**src/rtl/io_port_bank.sv**
```systemverilog
// Memory-mapped parallel I/O bank: per-port DATA/DDR/IFR/IER registers,
// synchronised pin readback and rising-edge interrupt flags.
module io_port_bank #(
  parameter int                N_PORTS     = 2,
  parameter int                WIDTH       = 8,
  parameter int                ADDR_W      = 16,
  parameter logic [ADDR_W-1:0] BASE_ADDR   = 16'hFFC0,
  parameter int                SYNC_STAGES = 2
) (
  input  logic                     clk,
  input  logic                     reset,
  input  logic [ADDR_W-1:0]        address,
  input  logic                     read_write,
  input  logic [WIDTH-1:0]         data_in,
  output logic [WIDTH-1:0]         data_out,
  output logic                     selected,
  input  logic [N_PORTS*WIDTH-1:0] port_in,
  output logic [N_PORTS*WIDTH-1:0] port_out,
  output logic [N_PORTS*WIDTH-1:0] port_dir,
  output logic                     irq
);

  localparam int NW = N_PORTS * WIDTH;
  localparam int PW = (N_PORTS > 1) ? $clog2(N_PORTS) : 1;
  localparam int AW = $clog2(SYNC_STAGES + 2);
  localparam logic [AW-1:0]   ARM_MAX = AW'(SYNC_STAGES + 1);
  localparam logic [ADDR_W:0] LO      = {1'b0, BASE_ADDR};
  localparam logic [ADDR_W:0] HI      = LO + (ADDR_W + 1)'(4 * N_PORTS);

  logic [ADDR_W-1:0] offset;
  logic [PW-1:0]     port_idx;
  logic [1:0]        reg_sel;
  logic              wr_en;
  logic              rd_en;

  assign selected = ({1'b0, address} >= LO) && ({1'b0, address} < HI);
  assign offset   = address - BASE_ADDR;
  assign port_idx = PW'(offset >> 2);
  assign reg_sel  = offset[1:0];
  assign wr_en    = selected & read_write;
  assign rd_en    = selected & ~read_write;

  logic [SYNC_STAGES-1:0][NW-1:0] sync_q;
  logic [NW-1:0]                  sync_in;
  logic [NW-1:0]                  prev_q;
  logic [AW-1:0]                  arm_q;
  logic [AW-1:0]                  arm_d;
  logic                           armed;

  assign sync_in = sync_q[SYNC_STAGES-1];
  // Flags stay masked until the chain and edge history hold real samples.
  assign armed   = (arm_q == ARM_MAX);
  assign arm_d   = armed ? arm_q : arm_q + 1'b1;

  always_ff @(posedge clk or posedge reset) begin
    if (reset) begin
      sync_q <= '0;
      prev_q <= '0;
      arm_q  <= '0;
    end else begin
      sync_q <= {sync_q[SYNC_STAGES-2:0], port_in};
      prev_q <= sync_in;
      arm_q  <= arm_d;
    end
  end

  logic [WIDTH-1:0]   rd_val [N_PORTS];
  logic [N_PORTS-1:0] irq_vec;

  for (genvar p = 0; p < N_PORTS; p++) begin : g_port
    logic [WIDTH-1:0] data_q, data_d;
    logic [WIDTH-1:0] ddr_q, ddr_d;
    logic [WIDTH-1:0] ifr_q, ifr_d;
    logic [WIDTH-1:0] ier_q, ier_d;
    logic [WIDTH-1:0] pin_s, pin_p, rise, clr;
    logic             hit;

    assign hit   = (port_idx == PW'(p));
    assign pin_s = sync_in[p*WIDTH +: WIDTH];
    assign pin_p = prev_q[p*WIDTH +: WIDTH];
    assign rise  = pin_s & ~pin_p & ~ddr_q & {WIDTH{armed}};
    assign clr   = (wr_en && hit && reg_sel == 2'd2) ? data_in : '0;

    always_comb begin
      data_d = data_q;
      ddr_d  = ddr_q;
      ier_d  = ier_q;
      // A new edge wins over a write-1-to-clear of the same bit.
      ifr_d  = (ifr_q & ~clr) | rise;
      if (wr_en && hit) begin
        case (reg_sel)
          2'd0:    data_d = data_in;
          2'd1:    ddr_d  = data_in;
          2'd3:    ier_d  = data_in;
          default: ;
        endcase
      end
    end

    always_ff @(posedge clk or posedge reset) begin
      if (reset) begin
        data_q <= '0;
        ddr_q  <= '0;
        ifr_q  <= '0;
        ier_q  <= '0;
      end else begin
        data_q <= data_d;
        ddr_q  <= ddr_d;
        ifr_q  <= ifr_d;
        ier_q  <= ier_d;
      end
    end

    assign rd_val[p] = (reg_sel == 2'd0) ? ((data_q & ddr_q) | (pin_s & ~ddr_q)) :
                       (reg_sel == 2'd1) ? ddr_q :
                       (reg_sel == 2'd2) ? ifr_q : ier_q;

    assign port_out[p*WIDTH +: WIDTH] = data_q;
    assign port_dir[p*WIDTH +: WIDTH] = ddr_q;
    assign irq_vec[p]                 = |(ifr_q & ier_q);
  end

  assign irq = |irq_vec;

  logic [WIDTH-1:0] dout_q, dout_d;

  always_comb begin
    dout_d = dout_q;
    if (rd_en) begin
      for (int p = 0; p < N_PORTS; p++) begin
        if (port_idx == PW'(p)) dout_d = rd_val[p];
      end
    end
  end

  always_ff @(posedge clk or posedge reset) begin
    if (reset) dout_q <= '0;
    else       dout_q <= dout_d;
  end

  assign data_out = dout_q;

endmodule

```
**config.mk**
```make
export PLATFORM = ihp-sg13g2
export DESIGN_NAME = io_port_bank
export DESIGN_NICKNAME = d
export VERILOG_FILES = /design/src/rtl/io_port_bank.sv
export SDC_FILE = /design/constraint.sdc
export NUM_CORES = 1
export LEC_CHECK = 0
export BUFFER_PORTS_ARGS = -buffer_cell sg13g2_buf_2
export CORE_MARGIN = 22
export CORE_UTILIZATION = 30
export DETAILED_ROUTE_END_ITERATION = 8
export PLACE_DENSITY = 0.55
export SYNTH_ARGS = -nofsm -noshare
export SYNTH_HDL_FRONTEND = slang
export SYNTH_SLANG_ARGS = --single-unit
```
**constraint.sdc**
```tcl
create_clock -name clk -period 3.7 [get_ports clk]
set_input_delay 0.925 -clock clk [delete_from_list [all_inputs] [get_ports clk]]
set_output_delay 0.925 -clock clk [all_outputs]
set_load 0.05 [all_outputs]
```
==> run summary, run 1 <==
Vias in the first global route -> 4041
Post-layout util -> 38.32%
Register area -> 5977 µm²
Post-DRT Antenna Nets -> 0
Worst Setup Slack, final -> 1.031 ns
Mapped Avg Cell Area -> 23.97 µm²
Die width -> 220.3 µm
Hold Vio Cnt, Final -> 0
Share of the synthesized area in the top cell type -> 64.10%
First-pass GRT wire length -> 30.67 mm
Fraction of layout cells with a size suffix above 1 -> 25.09%
DR vias/cell -> 6.473
Final setup violation count -> 0
All-Layer GR Usage -> 5.805%
Tap cells -> 0
Max VDD drop -> 4.008 mV
Final period utilization -> 72.14%
Failing checks -> max-fanout violations
Total chip power -> 3.659 mW
Most frequent cells after synthesis -> dfrbpq_1 (122), mux2_1 (66), o21ai_1 (33), inv_1 (19)
Inserted Clock Buffers -> 49
Power Density -> 311.8 nW/µm²
Ys Warns -> 1
Port buffer count -> 84
Drt total wl -> 20.46 mm
Pin count of the biggest net entering global routing -> 17
DP Worst Slack -> 1.011 ns
Diode count -> 0
Hold Path Class -> reg -> reg
# resized after CTS -> 0
Num Clock Sinks -> 122
Residual DRC -> 0
Netlist cell types -> 27
Die H -> 220.3 µm
Grt ovf -> 0
Area grow syn2layout -> 25.88%
Max Clk Rate -> 0.3747 GHz
Post-DP HPWL -> 15.12 mm
Largest fanout on the critical path -> 3
DIE AREA -> 48530 µm²
Max-fanout violation count -> 1
Crit path launch type -> input pin
Reg clk slew, reported paths -> 0.02 ns
Root Driver -> buf_8
Setup TNS -> 0 ns
Initial drt markers -> 106
Tmin final -> 2.669 ns
Worst skew pair latency -> 0.37 ns
Core area -> 30630 µm²
Worst Skew -> 0.01126 ns
Ports -> 85
DR WL/cell -> 37.47 µm
CTS tree -> done
Antenna violations before repair -> 0
CP Launch Point -> address[15]
Detailed Routing Iterations Pass 1 -> 4
Post-route design area -> 11740 µm²
Post-CTS Setup Inserts -> 0
Vias after detailed routing -> 3534
Bufs on Longest Clock Path -> 3
Critical path type -> in -> out
Max-slew violations -> 0
Least-Margin Pin Slew -> 0.6334 ns
Run status -> complete, but fails checks
Post-Syn Instances -> 389
Initial core utilization -> 30.44%
Top cells by area, synth -> dfrbpq_1 (64%), mux2_1 (13%), mux4_1 (3.3%)
Area after DPL -> 10200 µm²
CTS Hold Buffers Added -> 0
Htree depth -> 5
Worst R2R Start -> arm_q[1]$_DFFE_PP0N_
Multi-input gate area -> 3074 µm²
Top_reg_cell synth -> dfrbpq_1
Synthesized net count -> 432
Critical Path End Type -> primary output
Rows -> 46
Synthesized cell area -> 9324 µm²
RSZ-0062 raised after global routing -> false
Gp weighted congestion -> 0.5209
Slew HR -> 74.74%
Final #Nets -> 585
Hold Crit Start -> sync_q[10]$_DFF_PP0_
Largest area contributor in the netlist -> dfrbpq_1
Count leader, synth -> dfrbpq_1
Critical Path AT -> 1.74 ns
Post-synthesis sequential area ratio -> 64.10%
Max Cap Viol -> 0
Fillers -> 1885
Synthesized flop and latch total -> 122
Static Leak -> 1262 nW
Critical path required time -> 2.77 ns
per-layer routing:
| metal | vias up | GRT usage [%] | wire length (µm) |
|---|---|---|---|
| Metal1 | 1838 | - | - |
| Metal2 | 1659 | 13.37 | 10270 |
| Metal5 | - | 0 | 0 |
| Metal4 | 0 | 0.1835 | 345 |
| Metal3 | 37 | 10.03 | 9842 |
area by class of cell:
cell class                 count  share of cell area, %
clock buffer                  49                  12.81
timing repair buffer         123                  8.919
multi-input combinational    227                  26.19
clock inverter                 6                 0.2782
inverter                      19                 0.8811
sequential                   122                  50.92
flip-flops by register name (all words and copies together), names as in the netlist:
register and flops:
g_port.ddr_q 16, data_out 8, arm_q 2, g_port.ifr_q 16, sync_in 16, g_port.ier_q 16, sync_q 16, g_port.data_q 16
prev_q 16
worst max-delay path, stage by stage:
cell and delay [ns]:
buf_2 0.05, nor2b_1 0.12, nand4_1 0.23, nor2_1 0.22, buf_2 0.20
worst paths after layout:
check / to / slack, ns / cells past startpoint
max reg2reg: g_port[0].ifr_q[6]$_DFF_PP0_ / 2.62 / 4
max in group asynchronous: data_out[1]$_DFFE_PP0P_ / 1.91 / 6
min: sync_in[10]$_DFF_PP0_ / 0.19 / 0
min in group asynchronous: sync_q[13]$_DFF_PP0_ / 0.93 / 2
max: selected / 1.03 / 5
min reg2reg: sync_in[10]$_DFF_PP0_ / 0.19 / 0
cells by family (layout without fill, tap and decap cells):
family	count (synthesis)	in the layout	synth area share [%]
multiplexers	74	74	16.11
AND/OR/NAND/NOR	99	99	10.90
buffers and inverters	40	197	2.938
flip-flops	122	122	64.10
AO/OA/AOI/OAI	54	54	5.951
where the power goes:
group	switching (mW)	internal, mW	total [mW]
clock network	0.507	1.28	1.79
logic	0.0579	0.0410	0.0990
registers	0.00456	1.76	1.77
total	0.570	3.09	3.66
cells in the final DEF (no fill, tap or decap):
cell        n
nand2_1     3
nand4_1    15
a21o_1      7
and2_1      6
a22oi_1    10
buf_1      38
o21ai_1    33
buf_2      85
nor3_1     15
or3_1       8
buf_16     16
or2_1       7
mux4_1      8
nor2b_1     7
dfrbpq_1  122
inv_1      25
nor4_1      3
mux2_1     66
nor3_2      1
nor2_1      1
a221oi_1    4
or4_1       4
and4_1      1
buf_8      33
nand3_1    10
nor4_2      2
nand2b_1   15
nand3b_1    1
stage by stage:
| step | instances | hold WS (ns) |
|---|---|---|
| after CTS | 546 | 0.1634 |
| after global routing | 546 | 0.1785 |
| after detailed placement | 491 | 0.1842 |
| after global placement | 491 | 0.1853 |
| after floorplan | 389 | 0.1836 |
| final | 546 | 0.1872 |
(Power assumes the default switching activity.)
==> run 2, diff against run 1 <==
--- a/config.mk
+++ b/config.mk
@@ -9,7 +9,7 @@
 export CORE_MARGIN = 22
 export CORE_UTILIZATION = 30
 export DETAILED_ROUTE_END_ITERATION = 8
-export PLACE_DENSITY = 0.55
+export PLACE_DENSITY = 0.57
 export SYNTH_ARGS = -nofsm -noshare
 export SYNTH_HDL_FRONTEND = slang
 export SYNTH_SLANG_ARGS = --single-unit
==> constraint.sdc (replaced) <==
create_clock -name clk -period 2.4 [get_ports clk]
set_input_delay 0.6 -clock clk [delete_from_list [all_inputs] [get_ports clk]]
set_output_delay 0.6 -clock clk [all_outputs]
set_load 0.05 [all_outputs]
==> run summary, run 2 (same netlist as run 1, synthesis figures left out) <==
Max Cap Viol -> 0 (unchanged)
Busiest grt layer -> Metal2
Power Density -> 477.9 nW/µm² (+53%)
Total chip power -> 5.638 mW (+54%)
Critical path required time -> 1.80 ns (-0.97 ns)
CP cell instances -> buf_2 > nand2b_1 > or4_1 > nor2_1 > buf_2
Comb pwr share -> 2.8% (about the same)
Register area -> 5977 µm² (unchanged)
Buf/Inv on CP -> 2 (unchanged)
Die width -> 220.3 µm (unchanged)
Metal4 GRT Util -> 0% (-0.18 points)
Hold Vio Cnt, Final -> 0 (unchanged)
Port buffer count -> 84 (unchanged)
Commonest cells after routing, fill and taps aside -> dfrbpq_1 (122), buf_2 (89), mux2_1 (66)
Vias after detailed routing -> 3641 (+3.0%)
Htree depth -> 5 (unchanged)
Rows -> 46 (unchanged)
Reg clk slew, reported paths -> 0.02 ns (about the same)
Die H -> 220.3 µm (unchanged)
Commonest non-fill, non-tap cell in the layout -> dfrbpq_1
Initial core utilization -> 30.44% (unchanged)
CP max stage delay -> 0.26 ns (+0.03 ns)
Max-slew violations -> 0 (unchanged)
Ports -> 85 (unchanged)
Sequential Power Share -> 48.3% (about the same)
Tap cells -> 0 (unchanged)
Max-fanout violation count -> 1 (unchanged)
Fillers -> 1857 (-1.5%)
Setup TNS -> 0 ns (unchanged)
Residual DRC -> 0 (unchanged)
Drt total wl -> 20.57 mm (+0.53%)
Final #Nets -> 592 (+1.2%)
Pin count of the biggest net entering global routing -> 17 (unchanged)
Sw Share -> 15.52% (-0.051 points)
Detailed Routing Iterations Pass 1 -> 4 (unchanged)
Slew HR -> 82.51% (+7.8 points)
Critical Path AT -> 1.38 ns (-0.36 ns)
Least-Margin Pin Slew -> 0.4386 ns (-0.1948 ns)
CP top delay family -> simple AND/OR/NAND/NOR gates
DR vias/cell -> 6.584 (+1.7%)
Critical path type -> in -> out
Crit path top cell by count -> buf_2
CTS tree -> done
DIE AREA -> 48530 µm² (unchanged)
CTS Hold Buffers Added -> 0 (unchanged)
Critical Path End Type -> primary output
Post-DRT Antenna Nets -> 0 (unchanged)
Switch Pwr -> 875.3 µW (+54%)
Antenna violations before repair -> 0 (unchanged)
Inserted Clock Buffers -> 49 (unchanged)
Multi-input gate area -> 3074 µm² (unchanged)
Static Leak -> 1265 nW (+0.25%)
Max VDD drop -> 11.08 mV (+180%)
Max Clk Rate -> 0.5045 GHz
Diode count -> 0 (unchanged)
Area grow syn2layout -> 26.52%
Final period utilization -> 82.59%
Vias in the first global route -> 4079 (+0.94%)
Tmin final -> 1.982 ns
Largest fanout on the critical path -> 5 (+2)
Critical path's slowest cell -> or4_1
DR WL/cell -> 37.20 µm (-0.74%)
Fraction of layout cells with a size suffix above 1 -> 25.68% (+0.59 points)
Initial drt markers -> 185 (+75%)
Bufs on Longest Clock Path -> 3 (unchanged)
Worst Skew -> 0.007748 ns (-0.003510 ns)
RSZ-0062 raised after global routing -> false
Gp weighted congestion -> 0.5075 (-2.6%)
Hold Path Class -> reg -> reg
Post-DP HPWL -> 15.24 mm (+0.82%)
Post-CTS Setup Inserts -> 0 (unchanged)
All-Layer GR Usage -> 5.815% (+0.010 points)
# resized after CTS -> 0 (unchanged)
Final setup violation count -> 0 (unchanged)
Metal3 Use GR -> 10.07% (+0.035 points)
Run status -> complete, but fails checks
Worst skew pair latency -> 0.37 ns (about the same)
Num Clock Sinks -> 122 (unchanged)
Core area -> 30630 µm² (unchanged)
Failing checks -> max-fanout violations
First-pass GRT wire length -> 30.69 mm (about the same)
Grt ovf -> 0 (unchanged)
Clock power frac -> 48.9% (about the same)
Crit path launch type -> input pin
Root Driver -> buf_8
Grt Metal2 use -> 13.55% (+0.18 points)
Int Power -> 4.762 mW (+54%)
## run 2: layout make-up
class | count | area share [%]
Multi-Input combinational cell | 227 | 26.05
Timing Repair Buffer | 130 | 9.366
Sequential cell | 122 | 50.66
Clock inverter | 6 | 0.2768
Inverter | 19 | 0.8920
Clock buffer | 49 | 12.75
## run 2: through the flow
step	instances	setup slack, ns	utilization, %	cell area (µm²)	hold WS (ns)
2_1_floorplan	389	0.3437	-	9326	0.1836
3_3_place_gp	498	0.4304	33.50	10260	0.1844
3_5_place_dp	498	0.4055	33.50	10260	0.1842
4_1_cts	553	0.3978	38.51	11800	0.1814
5_1_grt	553	0.3402	38.51	11800	0.1904
6_report	553	0.4177	38.51	11800	0.1887
## run 2: power by group through the flow
stage	sequential, mW	clock, mW	combinational (mW)
after floorplan	2.75	0	0.0845
after global placement	2.74	0	0.154
after detailed placement	2.74	0	0.156
after CTS	2.73	2.78	0.157
after global routing	2.73	2.89	0.169
final	2.73	2.76	0.155
## run 2: path summary, 6_finish.rpt
path,startpoint,slack (ns),endpoint,cells after the start
max,address[3],0.42,selected,5
min reg2reg,sync_q[3]$_DFF_PP0_,0.19,sync_in[3]$_DFF_PP0_,0
min,sync_q[3]$_DFF_PP0_,0.19,sync_in[3]$_DFF_PP0_,0
min in group asynchronous,reset,0.51,sync_q[5]$_DFF_PP0_,2
max reg2reg,arm_q[1]$_DFFE_PP0N_,1.33,g_port[0].ifr_q[4]$_DFF_PP0_,4
max in group asynchronous,reset,1.21,data_out[5]$_DFFE_PP0P_,5
## run 2: routing by layer
layer | up-vias | wire [µm]
Metal2 | 1704 | 10280
Metal1 | 1858 | -
Metal5 | - | 36
Metal4 | 3 | 397
Metal3 | 76 | 9854
